$ cat config.mk
export PLATFORM = asap7
export DESIGN_NAME = execute_stage
export DESIGN_NICKNAME = d
export VERILOG_FILES = /design/src/rtl/execute_stage.sv
export SDC_FILE = /design/constraint.sdc
export NUM_CORES = 1
export LEC_CHECK = 0
export BUFFER_PORTS_ARGS = -buffer_cell BUFx2_ASAP7_75t_R
export CAP_MARGIN = 10
export CORE_UTILIZATION = 43
export CORNER = BC
export CTS_BUF_LIST = BUFx16f_ASAP7_75t_R
export DETAILED_ROUTE_END_ITERATION = 10
export PLACE_DENSITY_LB_ADDON = 0.2
export SLEW_MARGIN = 40
export SYNTH_ARGS = -nofsm -noshare
export SYNTH_HDL_FRONTEND = slang
export SYNTH_SLANG_ARGS = --single-unit
$ cat constraint.sdc
# times in ps, capacitances in fF
create_clock -name clk -period 800 [get_ports clk]
set_clock_uncertainty 10 [all_clocks]
set_input_delay 40 -clock clk [delete_from_list [all_inputs] [get_ports clk]]
set_output_delay 40 -clock clk [all_outputs]
set_load 10 [all_outputs]
$ cat src/rtl/execute_stage.sv
// ---------------------------------------------------------------------------
// execute_stage
// Execute (X) stage of the 16-bit five-stage pipeline. It takes decoded
// operands and control from the D/X register and resolves forwarding from
// the M and W stages. It then performs the ALU operation and registers the
// 41-bit X/M bundle for the memory stage. It also holds the architectural
// {Z, V, N} flag register that branch resolution reads.
//
// Ports
//   clk, rst              clock; synchronous active-high reset
//   stall_i               hold X/M register and flags
//   flush_i               load a bubble (all zero) into X/M
//   opcode_i              instruction opcode
//   rs1_id_i, rs2_id_i    source register numbers (used for forwarding)
//   rs1_data_i, rs2_data_i register-file read data
//   imm_i                 sign-extended immediate
//   pc_plus2_i            PC+2 of this instruction (PCS result)
//   wr_reg_i              destination register
//   MemRead_i .. Halt_i   control bits from decode
//   M_wr_reg_i, M_RegWrite_i, M_result_i   forwarding source in M
//   W_wr_reg_i, W_RegWrite_i, W_data_i     forwarding source in W
//   XM_out_o              {alu[15:0], store[15:0], wr_reg[3:0],
//                          MemWrite, MemtoReg, RegWrite, Halt, MemRead}
//   flags_o               registered {Z, V, N}
// ---------------------------------------------------------------------------
module execute_stage (
    input  logic        clk,
    input  logic        rst,
    input  logic        stall_i,
    input  logic        flush_i,
    input  logic [3:0]  opcode_i,
    input  logic [3:0]  rs1_id_i,
    input  logic [3:0]  rs2_id_i,
    input  logic [15:0] rs1_data_i,
    input  logic [15:0] rs2_data_i,
    input  logic [15:0] imm_i,
    input  logic [15:0] pc_plus2_i,
    input  logic [3:0]  wr_reg_i,
    input  logic        MemRead_i,
    input  logic        MemWrite_i,
    input  logic        RegWrite_i,
    input  logic        MemtoReg_i,
    input  logic        Halt_i,
    input  logic [3:0]  M_wr_reg_i,
    input  logic        M_RegWrite_i,
    input  logic [15:0] M_result_i,
    input  logic [3:0]  W_wr_reg_i,
    input  logic        W_RegWrite_i,
    input  logic [15:0] W_data_i,
    output logic [40:0] XM_out_o,
    output logic [2:0]  flags_o
);

    typedef enum logic [3:0] {
        OP_ADD    = 4'b0000,
        OP_SUB    = 4'b0001,
        OP_XOR    = 4'b0010,
        OP_RED    = 4'b0011,
        OP_SLL    = 4'b0100,
        OP_SRA    = 4'b0101,
        OP_ROR    = 4'b0110,
        OP_PADDSB = 4'b0111,
        OP_LW     = 4'b1000,
        OP_SW     = 4'b1001,
        OP_LLB    = 4'b1010,
        OP_LHB    = 4'b1011,
        OP_B      = 4'b1100,
        OP_BR     = 4'b1101,
        OP_PCS    = 4'b1110,
        OP_HLT    = 4'b1111
    } opcode_e;

    opcode_e     op;
    logic [15:0] opA;
    logic [15:0] opB;
    logic [3:0]  shAmt;

    logic [15:0] addSum;
    logic        addOvf;
    logic [15:0] addSat;
    logic [15:0] subDiff;
    logic        subOvf;
    logic [15:0] subSat;
    logic [15:0] redRes;
    logic [15:0] sllRes;
    logic [15:0] sraRes;
    logic [31:0] rorWide;
    logic [15:0] rorRes;
    logic [15:0] paddsbRes;
    logic [15:0] aluRes;
    logic [2:0]  flagsNew;

    logic [40:0] xmOut_q;
    logic [40:0] xmOut_d;
    logic [2:0]  flags_q;
    logic [2:0]  flags_d;

    assign op    = opcode_e'(opcode_i);
    assign shAmt = imm_i[3:0];

    // Operand forwarding: M wins over W, and R0 is never forwarded because
    // it reads as a constant in the register file.
    always_comb begin
        opA = rs1_data_i;
        if (M_RegWrite_i && (M_wr_reg_i == rs1_id_i) && (rs1_id_i != 4'd0)) begin
            opA = M_result_i;
        end else if (W_RegWrite_i && (W_wr_reg_i == rs1_id_i) && (rs1_id_i != 4'd0)) begin
            opA = W_data_i;
        end
    end

    always_comb begin
        opB = rs2_data_i;
        if (M_RegWrite_i && (M_wr_reg_i == rs2_id_i) && (rs2_id_i != 4'd0)) begin
            opB = M_result_i;
        end else if (W_RegWrite_i && (W_wr_reg_i == rs2_id_i) && (rs2_id_i != 4'd0)) begin
            opB = W_data_i;
        end
    end

    // Saturating add/sub: overflow is detected from operand and result signs,
    // and the clamp direction follows the sign of A.
    always_comb begin
        addSum  = opA + opB;
        addOvf  = (opA[15] == opB[15]) && (addSum[15] != opA[15]);
        addSat  = addOvf ? (opA[15] ? 16'h8000 : 16'h7FFF) : addSum;
        subDiff = opA - opB;
        subOvf  = (opA[15] != opB[15]) && (subDiff[15] != opA[15]);
        subSat  = subOvf ? (opA[15] ? 16'h8000 : 16'h7FFF) : subDiff;
    end

    // Reduction sum of the four signed bytes. The worst case (-512..508)
    // fits comfortably in 16 bits, so no saturation is needed.
    always_comb begin
        redRes = {{8{opA[15]}}, opA[15:8]} + {{8{opB[15]}}, opB[15:8]}
               + {{8{opA[7]}},  opA[7:0]}  + {{8{opB[7]}},  opB[7:0]};
    end

    // Shifts and rotate. The rotate shifts a doubled copy so that amount 0
    // passes A through without a special case.
    always_comb begin
        sllRes  = opA << shAmt;
        sraRes  = $unsigned($signed(opA) >>> shAmt);
        rorWide = {opA, opA} >> shAmt;
        rorRes  = rorWide[15:0];
    end

    // PADDSB: each nibble is a separate signed lane. It is widened by one
    // bit so that the two top bits differ exactly when the lane overflows.
    always_comb begin
        logic [4:0] laneSum;
        paddsbRes = 16'h0000;
        laneSum   = 5'b00000;
        for (int i = 0; i < 4; i++) begin
            laneSum = {opA[4*i+3], opA[4*i +: 4]} + {opB[4*i+3], opB[4*i +: 4]};
            if (laneSum[4] != laneSum[3]) begin
                paddsbRes[4*i +: 4] = laneSum[4] ? 4'h8 : 4'h7;
            end else begin
                paddsbRes[4*i +: 4] = laneSum[3:0];
            end
        end
    end

    // Result select and the candidate flag value for this instruction.
    // XOR and shifts refresh only Z; other non-arithmetic ops leave flags alone.
    always_comb begin
        aluRes   = 16'h0000;
        flagsNew = flags_q;
        case (op)
            OP_ADD: begin
                aluRes   = addSat;
                flagsNew = {(addSat == 16'h0000), addOvf, addSat[15]};
            end
            OP_SUB: begin
                aluRes   = subSat;
                flagsNew = {(subSat == 16'h0000), subOvf, subSat[15]};
            end
            OP_XOR: begin
                aluRes   = opA ^ opB;
                flagsNew = {((opA ^ opB) == 16'h0000), flags_q[1:0]};
            end
            OP_RED:    aluRes = redRes;
            OP_SLL: begin
                aluRes   = sllRes;
                flagsNew = {(sllRes == 16'h0000), flags_q[1:0]};
            end
            OP_SRA: begin
                aluRes   = sraRes;
                flagsNew = {(sraRes == 16'h0000), flags_q[1:0]};
            end
            OP_ROR: begin
                aluRes   = rorRes;
                flagsNew = {(rorRes == 16'h0000), flags_q[1:0]};
            end
            OP_PADDSB: aluRes = paddsbRes;
            OP_LW,
            OP_SW:     aluRes = (opA & 16'hFFFE) + imm_i;
            OP_LLB:    aluRes = (opA & 16'hFF00) | {8'h00, imm_i[7:0]};
            OP_LHB:    aluRes = (opA & 16'h00FF) | {imm_i[7:0], 8'h00};
            OP_PCS:    aluRes = pc_plus2_i;
            default:   aluRes = 16'h0000;
        endcase
    end

    // X/M register next state. Flush beats stall, so flush+stall still
    // loads a bubble, while flags move only on a real load.
    always_comb begin
        xmOut_d = xmOut_q;
        flags_d = flags_q;
        if (flush_i) begin
            xmOut_d = 41'h0;
        end else if (!stall_i) begin
            xmOut_d = {aluRes, opB, wr_reg_i, MemWrite_i, MemtoReg_i,
                       RegWrite_i, Halt_i, MemRead_i};
            flags_d = flagsNew;
        end
    end

    // State registers with synchronous reset.
    always_ff @(posedge clk) begin
        if (rst) begin
            xmOut_q <= 41'h0;
            flags_q <= 3'b000;
        end else begin
            xmOut_q <= xmOut_d;
            flags_q <= flags_d;
        end
    end

    assign XM_out_o = xmOut_q;
    assign flags_o  = flags_q;

endmodule

==> reports/results.ini, run 1 <==
[run_status]
status=completed

[layout]
stdcell_count=1695
fillers=2041
final_cell_mix=174 x BUFx2, 144 x INVx1, 133 x AO21x1, 115 x AND2x2, 89 x OA21x2
layout_commonest_cell=BUFx2
drive_gt1_share_pct=44.95
nets=1710
area_growth_syn_to_layout_pct=7.569
post-route-util_pct=46.71
n_antenna_cell=0
fin_area_um2=172.6

[power_and_ir_drop]
p_leak_nw=115.4
p_int_mw=0.4064
ir_drop_mv=1.644
p_clk_share_pct=12.9
p_sw_share_pct=44.08
powerDensity_nw_per_um2=4211
p_sw_mw=0.3204
p_seq_share_pct=12.4
power_frac_comb_pct=74.7

[yosys]
yosysTopAreaCell=DFFHQNx1
yosysSeqAreaShare_pct=7.996
avgSynthCellArea_um2=0.1098
netlist_top_cells_area=DFFHQNx1 8.0%, XNOR2x2 7.8%, AO21x1 7.3%
ys_warn_count=1
synth_nets=1619
postSynthCellCount=1461
synth_ff_type=DFFHQNx1
netlist.area_leader.share_pct=7.996
async_flop_share_pct=0
netlist_area_um2=160.5
yosysUniqueCellTypes=47
ys_seq_elements=44

[clocking]
clk_latency_ps=34
postCtsSetupBuffers=0
cts.sinks=44
cts_buffers=5
clk_root_buffer_cell=BUFx16f
cts_tree=done
holdBufCountCts=0
post_cts_resized=0
clk_path_buf_depth=2
htreeDepth=2
cts.clk_slew.worst_paths_ps=11

[route]
route.detailed.drc=0
drt_wl_total_mm=5.422
drt_iter0_drc=416
viasPerCell=8.817
wl_per_cell_um=3.199
drt_pass1_iterations=4
route.vias.total=14944
drtAntennaViolNets=0

[floorplanning]
die-area_um2=454.4
ios=175
core_area_um2=369.6
floorplan.initialDensity_pct=43.42
die_h_um=21.32
num_rows=71
dieWidth_um=21.32

[sta]
min_period_ps=658.3
rsz0062_at_grt=false
fin_setup_tns_ps=0
setup_viol=0
slew_violations=0
fin_crit_sh_pct=82.29
report.final.hold_viol_count=0
slew_headroom_pct=43.24
fmax_mhz=1519
worstMarginPinSlew_ps=181.6
setup_slack_ps=141.7

[global_routing]
grt_use_total_pct=13.89
gr-usage-m4_pct=4.963
grt_pass1_vias=12822
grt-ovfl-total=0
grt_pass1_wl_mm=7.798
grt_use_m3_pct=28.02
use_m2_pct=31.99
busiest_layer=M2
grt_max_degree=60

[placed_design]
dpl_worst_slack_ps=104.1
gp_congestion=0.6661
io_buffer_count=174
place_inst=1683
place_area_um2=170.0
dpl.hpwl_mm=4.377

[critical_path]
r2r_slack_ps=669
worst-path-max-fanout=17
cp-end-kind=flop
critPathLaunchType=input pin
path_class=input pin to flop
required_ps=822
arrival_ps=680

[worst_hold_path]
hold_class=input pin to flop

[flow_run]
max_cap_viol_count=0

[power by group through the flow]
stage          sequential [mW]  clock, mW  combinational, mW
2_1_floorplan           0.0919          0              0.461
3_3_place_gp            0.0920          0              0.535
3_5_place_dp            0.0921          0              0.536
4_1_cts                 0.0901     0.0950              0.536
5_1_grt                 0.0899     0.0977              0.557
6_report                0.0899     0.0937              0.543
[flip-flops by register name, summed over array words and instances, names as in the netlist]
register	cells
flags_o	3
XM_out_o	41
[cell usage after synthesis, types with 4 or more instances]
cell        n
AND2x2    115
AND3x1     80
AND4x1     16
AND5x1      8
AO21x1    133
AO221x1    38
AO222x2     7
AO22x1      5
AO31x2     14
AO32x1     21
AOI211x1   15
AOI21x1    33
BUFx2      84
BUFx3       7
BUFx6f      4
DFFHQNx1   44
FAx1       27
INVx1     145
INVx2       5
MAJx2      27
NAND2x1    79
NAND3x1     5
NOR2x1     51
NOR3x1      5
OA211x2    57
OA21x2     89
OA22x2      5
OA31x2     29
OAI21x1    45
OAI22x1     6
OR2x2      48
OR3x1      70
OR4x1      20
OR5x1       6
XNOR2x2    78
XOR2x2     22
[worst paths after layout]
check	from	end	cells after the start
worst max register to register	XM_out_o[39]	XM_out_o[39]	5
worst max-delay path	rs2_id_i[1]	XM_out_o[37]	24
worst min-delay path	rst	flags_o[1]	3
worst min register to register	XM_out_o[33]	XM_out_o[33]	1
[per-stage QoR]
step,hold WS (ps),power (mW)
2_1_floorplan,29.37,0.5527
3_3_place_gp,30.78,0.6266
3_5_place_dp,31.64,0.6277
4_1_cts,17.46,0.7214
5_1_grt,17.63,0.7450
6_report,17.74,0.7269
[critical path, cell delays in order]
cell and delay [ps]:
BUFx2 17, XOR2x2 27, OR4x1 47, NOR2x2 49, OR3x1 34, AND2x2 28
FAx1 33, INVx1 16, FAx1 48, INVx1 22, AND3x1 26, FAx1 19
MAJx2 26, MAJx2 22, MAJx2 21, MAJx2 23, MAJx2 22, OA21x2 17
AO221x1 22, AO21x1 24, AO31x2 22, OR4x1 23, AO221x1 22, OA211x2 22
[final cells by class]
type / instances / area (µm²) / share of cell area (%)
clock buffers: 5 / 1.604 / 0.9291
clock inverters: 3 / 0.1750 / 0.1014
repair buffers: 182 / 13.88 / 8.041
multi-input cells: 1168 / 133.2 / 77.19
inverters: 151 / 6.736 / 3.902
well taps: 142 / 4.141 / 2.399
flip-flops and latches: 44 / 12.83 / 7.433
[cells by family after synthesis]
family | count (synthesis) | synth area share (%)
fa+ha+maj | 54 | 5.642
xor+xnor | 100 | 9.995
compound gates | 506 | 38.53
buf+inv | 249 | 8.968
simple gates | 508 | 28.87
flops | 44 | 7.996
[per-layer routing]
metal,wire length [µm],vias to the layer above
M4,733,137
M3,2572,1262
M5,145,0
M1,-,5356
M2,1970,8189
M7,0,-
M6,0,0
(Power assumes the default switching activity.)
==> inputs of run 2 (changes only) <==
ABC_AREA = 1   (was not set)
clock period = 590 ps   (was 800 ps; I/O delays follow)
==> reports/results.ini, run 2 <==
[run_status]
status=completed

[placed_design]
dpl.hpwl_mm=4.750
gp_congestion=0.6535
place_area_um2=189.5
io_buffer_count=174
place_inst=2012

[yosys]
netlist_top_cells_area=NAND2x1 13%, OAI21x1 12%, AOI21x1 12%
avgSynthCellArea_um2=0.1018
synth_nets=1885
yosysTopAreaCell=NAND2x1
netlist.area_leader.share_pct=12.79
synth_ff_type=DFFHQNx1
yosysUniqueCellTypes=42
yosysSeqAreaShare_pct=7.301
ys_seq_elements=44
postSynthCellCount=1727
ys_warn_count=1
async_flop_share_pct=0
netlist_area_um2=175.7
synth_top_cells_by_count=257 x INVx1, 257 x NAND2x1, 212 x NOR2x1

[critical_path]
arrival_ps=530
crit_path_frequent_cell=AOI21x1
reg2reg_from=XM_out_o[11]
required_ps=603
critPathLaunchType=input pin
cp-end-kind=flop
crit_slowest_cell=FAx1
max_stage_delay_ps=54
crit_chain=BUFx2 -> NOR2x1 -> AOI21x1 -> NAND2x1 -> INVx2 -> NAND2x2 -> BUFx3 -> NOR2x1 -> AOI21x1 -> FAx1 -> INVx1 -> FAx1 -> XOR2x2 -> NAND3x1 -> AND3x1 -> AOI21x1 -> AO21x1 -> AOI21x1 -> OAI21x1 -> INVx1 -> AOI211x1 -> NAND3x1 -> NOR2x1 -> AOI21x1
worst-path-max-fanout=13
path_class=input pin to flop
r2r_cells=3
r2r_slack_ps=491
r2r-end=XM_out_o[11]

[route]
drt_pass1_iterations=4
route.vias.total=15588
route.detailed.drc=0
drt_iter0_drc=271
m2_length_mm=2.027
drt_wl_total_mm=5.570
wl_per_cell_um=2.756
drtAntennaViolNets=0
viasPerCell=7.713
wl_m3_mm=2.686
dr_wl_m4_um=674

[layout]
fillers=2292
area_growth_syn_to_layout_pct=9.101
nets=2030
final_cell_mix=257 x INVx1, 257 x NAND2x1, 212 x NOR2x1, 183 x OAI21x1, 175 x BUFx2
fin_area_um2=191.7
largest_register_ffs=41
n_antenna_cell=0
drive_gt1_share_pct=26.27
stdcell_count=2021

[global_routing]
grt-ovfl-total=0
grt_pass1_wl_mm=8.158
grt_max_degree=56
grt_use_total_pct=13.63
grt_pass1_vias=13862

[clocking]
clk_path_buf_depth=2
cts_buffers=5
cts.clk_slew.worst_paths_ps=9
cts_tree=done
clk_latency_ps=33
clk_root_buffer_cell=BUFx16f
cts.sinks=44
htreeDepth=2
post_cts_resized=0

[floorplanning]
dieWidth_um=22.22
die-area_um2=493.5
ios=175
core_area_um2=402.4
num_rows=74
floorplan.initialDensity_pct=43.67
die_h_um=22.22

[power_and_ir_drop]
ir_drop_mv=2.288
p_leak_nw=123.4
powerDensity_nw_per_um2=5437

[sta]
setup_viol=0
fin_crit_sh_pct=87.62
fmax_mhz=1934
worstMarginPinSlew_ps=184.1
rsz0062_at_grt=false
fin_setup_tns_ps=0
slew_headroom_pct=42.47
slew_violations=0
report.final.hold_viol_count=0
min_period_ps=517.0

[worst_hold_path]
worstHoldEndpoint=flags_o[0]
worstHoldStart=rst
hold_class=input pin to flop
hold_path_depth=3

[flow_run]
max_cap_viol_count=0

[run 2: how the worst max path moves through the flow]
| stage | slack (ps) | startpoint | end |
|---|---|---|---|
| after CTS | 80 | rs1_id_i[3] | XM_out_o[35] |
| after detailed placement | 41 | rs1_id_i[3] | XM_out_o[35] |
| after floorplan | 44 | rs2_id_i[2] | XM_out_o[35] |
| after global placement | 46 | rs1_id_i[0] | XM_out_o[35] |
| final | 73 | rs1_id_i[3] | XM_out_o[35] |
| after global routing | 54 | rs1_id_i[0] | XM_out_o[35] |
[run 2: repair_timing]
action                                 4_1_cts  5_1_grt
hold buffers                                 1        0
endpoints found under the hold margin        1        0
setup buffers                                0        0
[run 2: metrics by stage]
step / hold WS, ps / setup WS (ps) / utilization, % / power [mW]
5_1_grt: 10.04 / 54.22 / 47.64 / 1.074
3_5_place_dp: 33.45 / 41.13 / 47.10 / 0.8905
6_report: 10.09 / 73.02 / 47.64 / 1.042
3_3_place_gp: 33.16 / 46.06 / 47.10 / 0.8871
4_1_cts: 7.972 / 79.95 / 47.64 / 1.038
2_1_floorplan: 16.18 / 43.67 / - / 0.7701
[run 2: layout make-up]
| class | count | area [µm²] | share of cell area, % |
|---|---|---|---|
| Clock inverter | 2 | 0.1895 | 0.09886 |
| Inverter | 267 | 11.96 | 6.236 |
| Multi-Input combinational cell | 1348 | 144.9 | 75.56 |
| Sequential cell | 44 | 12.83 | 6.692 |
| Clock buffer | 6 | 1.925 | 1.004 |
| Tap cell | 148 | 4.316 | 2.251 |
| Timing Repair Buffer | 206 | 15.64 | 8.160 |
[run 2: logic make-up (layout without fill, tap and decap cells)]
logic type | count (synthesis) | after routing | share of synthesized area (%)
compound gates | 596 | 596 | 37.69
simple gates | 646 | 646 | 34.45
xor+xnor | 76 | 76 | 6.936
fa+ha+maj | 30 | 30 | 3.360
flops | 44 | 44 | 7.301
buf+inv | 335 | 481 | 10.26
[run 2: critical path: cells and delay by family]
kind	cells	cell delay [ps]
fa+ha+maj	2	97
xor+xnor	1	30
simple gates	8	140
compound gates	8	128
buf+inv	5	94
[run 2: layer usage]
metal  share of wire (%)  vias to the layer above  track usage, %
M1                     -                     5841               -
M2                    36                     8415           31.54
M3                    48                     1169           27.73
M4                    12                      159           4.043
M5                   3.2                        2           2.721
M6                     0                        2               0
M7                 0.072                        -         0.09240
[run 2: where the power goes]
| group | internal [mW] | switching, mW |
|---|---|---|
| clock | 0.0948 | 0.0530 |
| combinational | 0.294 | 0.478 |
| sequential | 0.120 | 0.00224 |
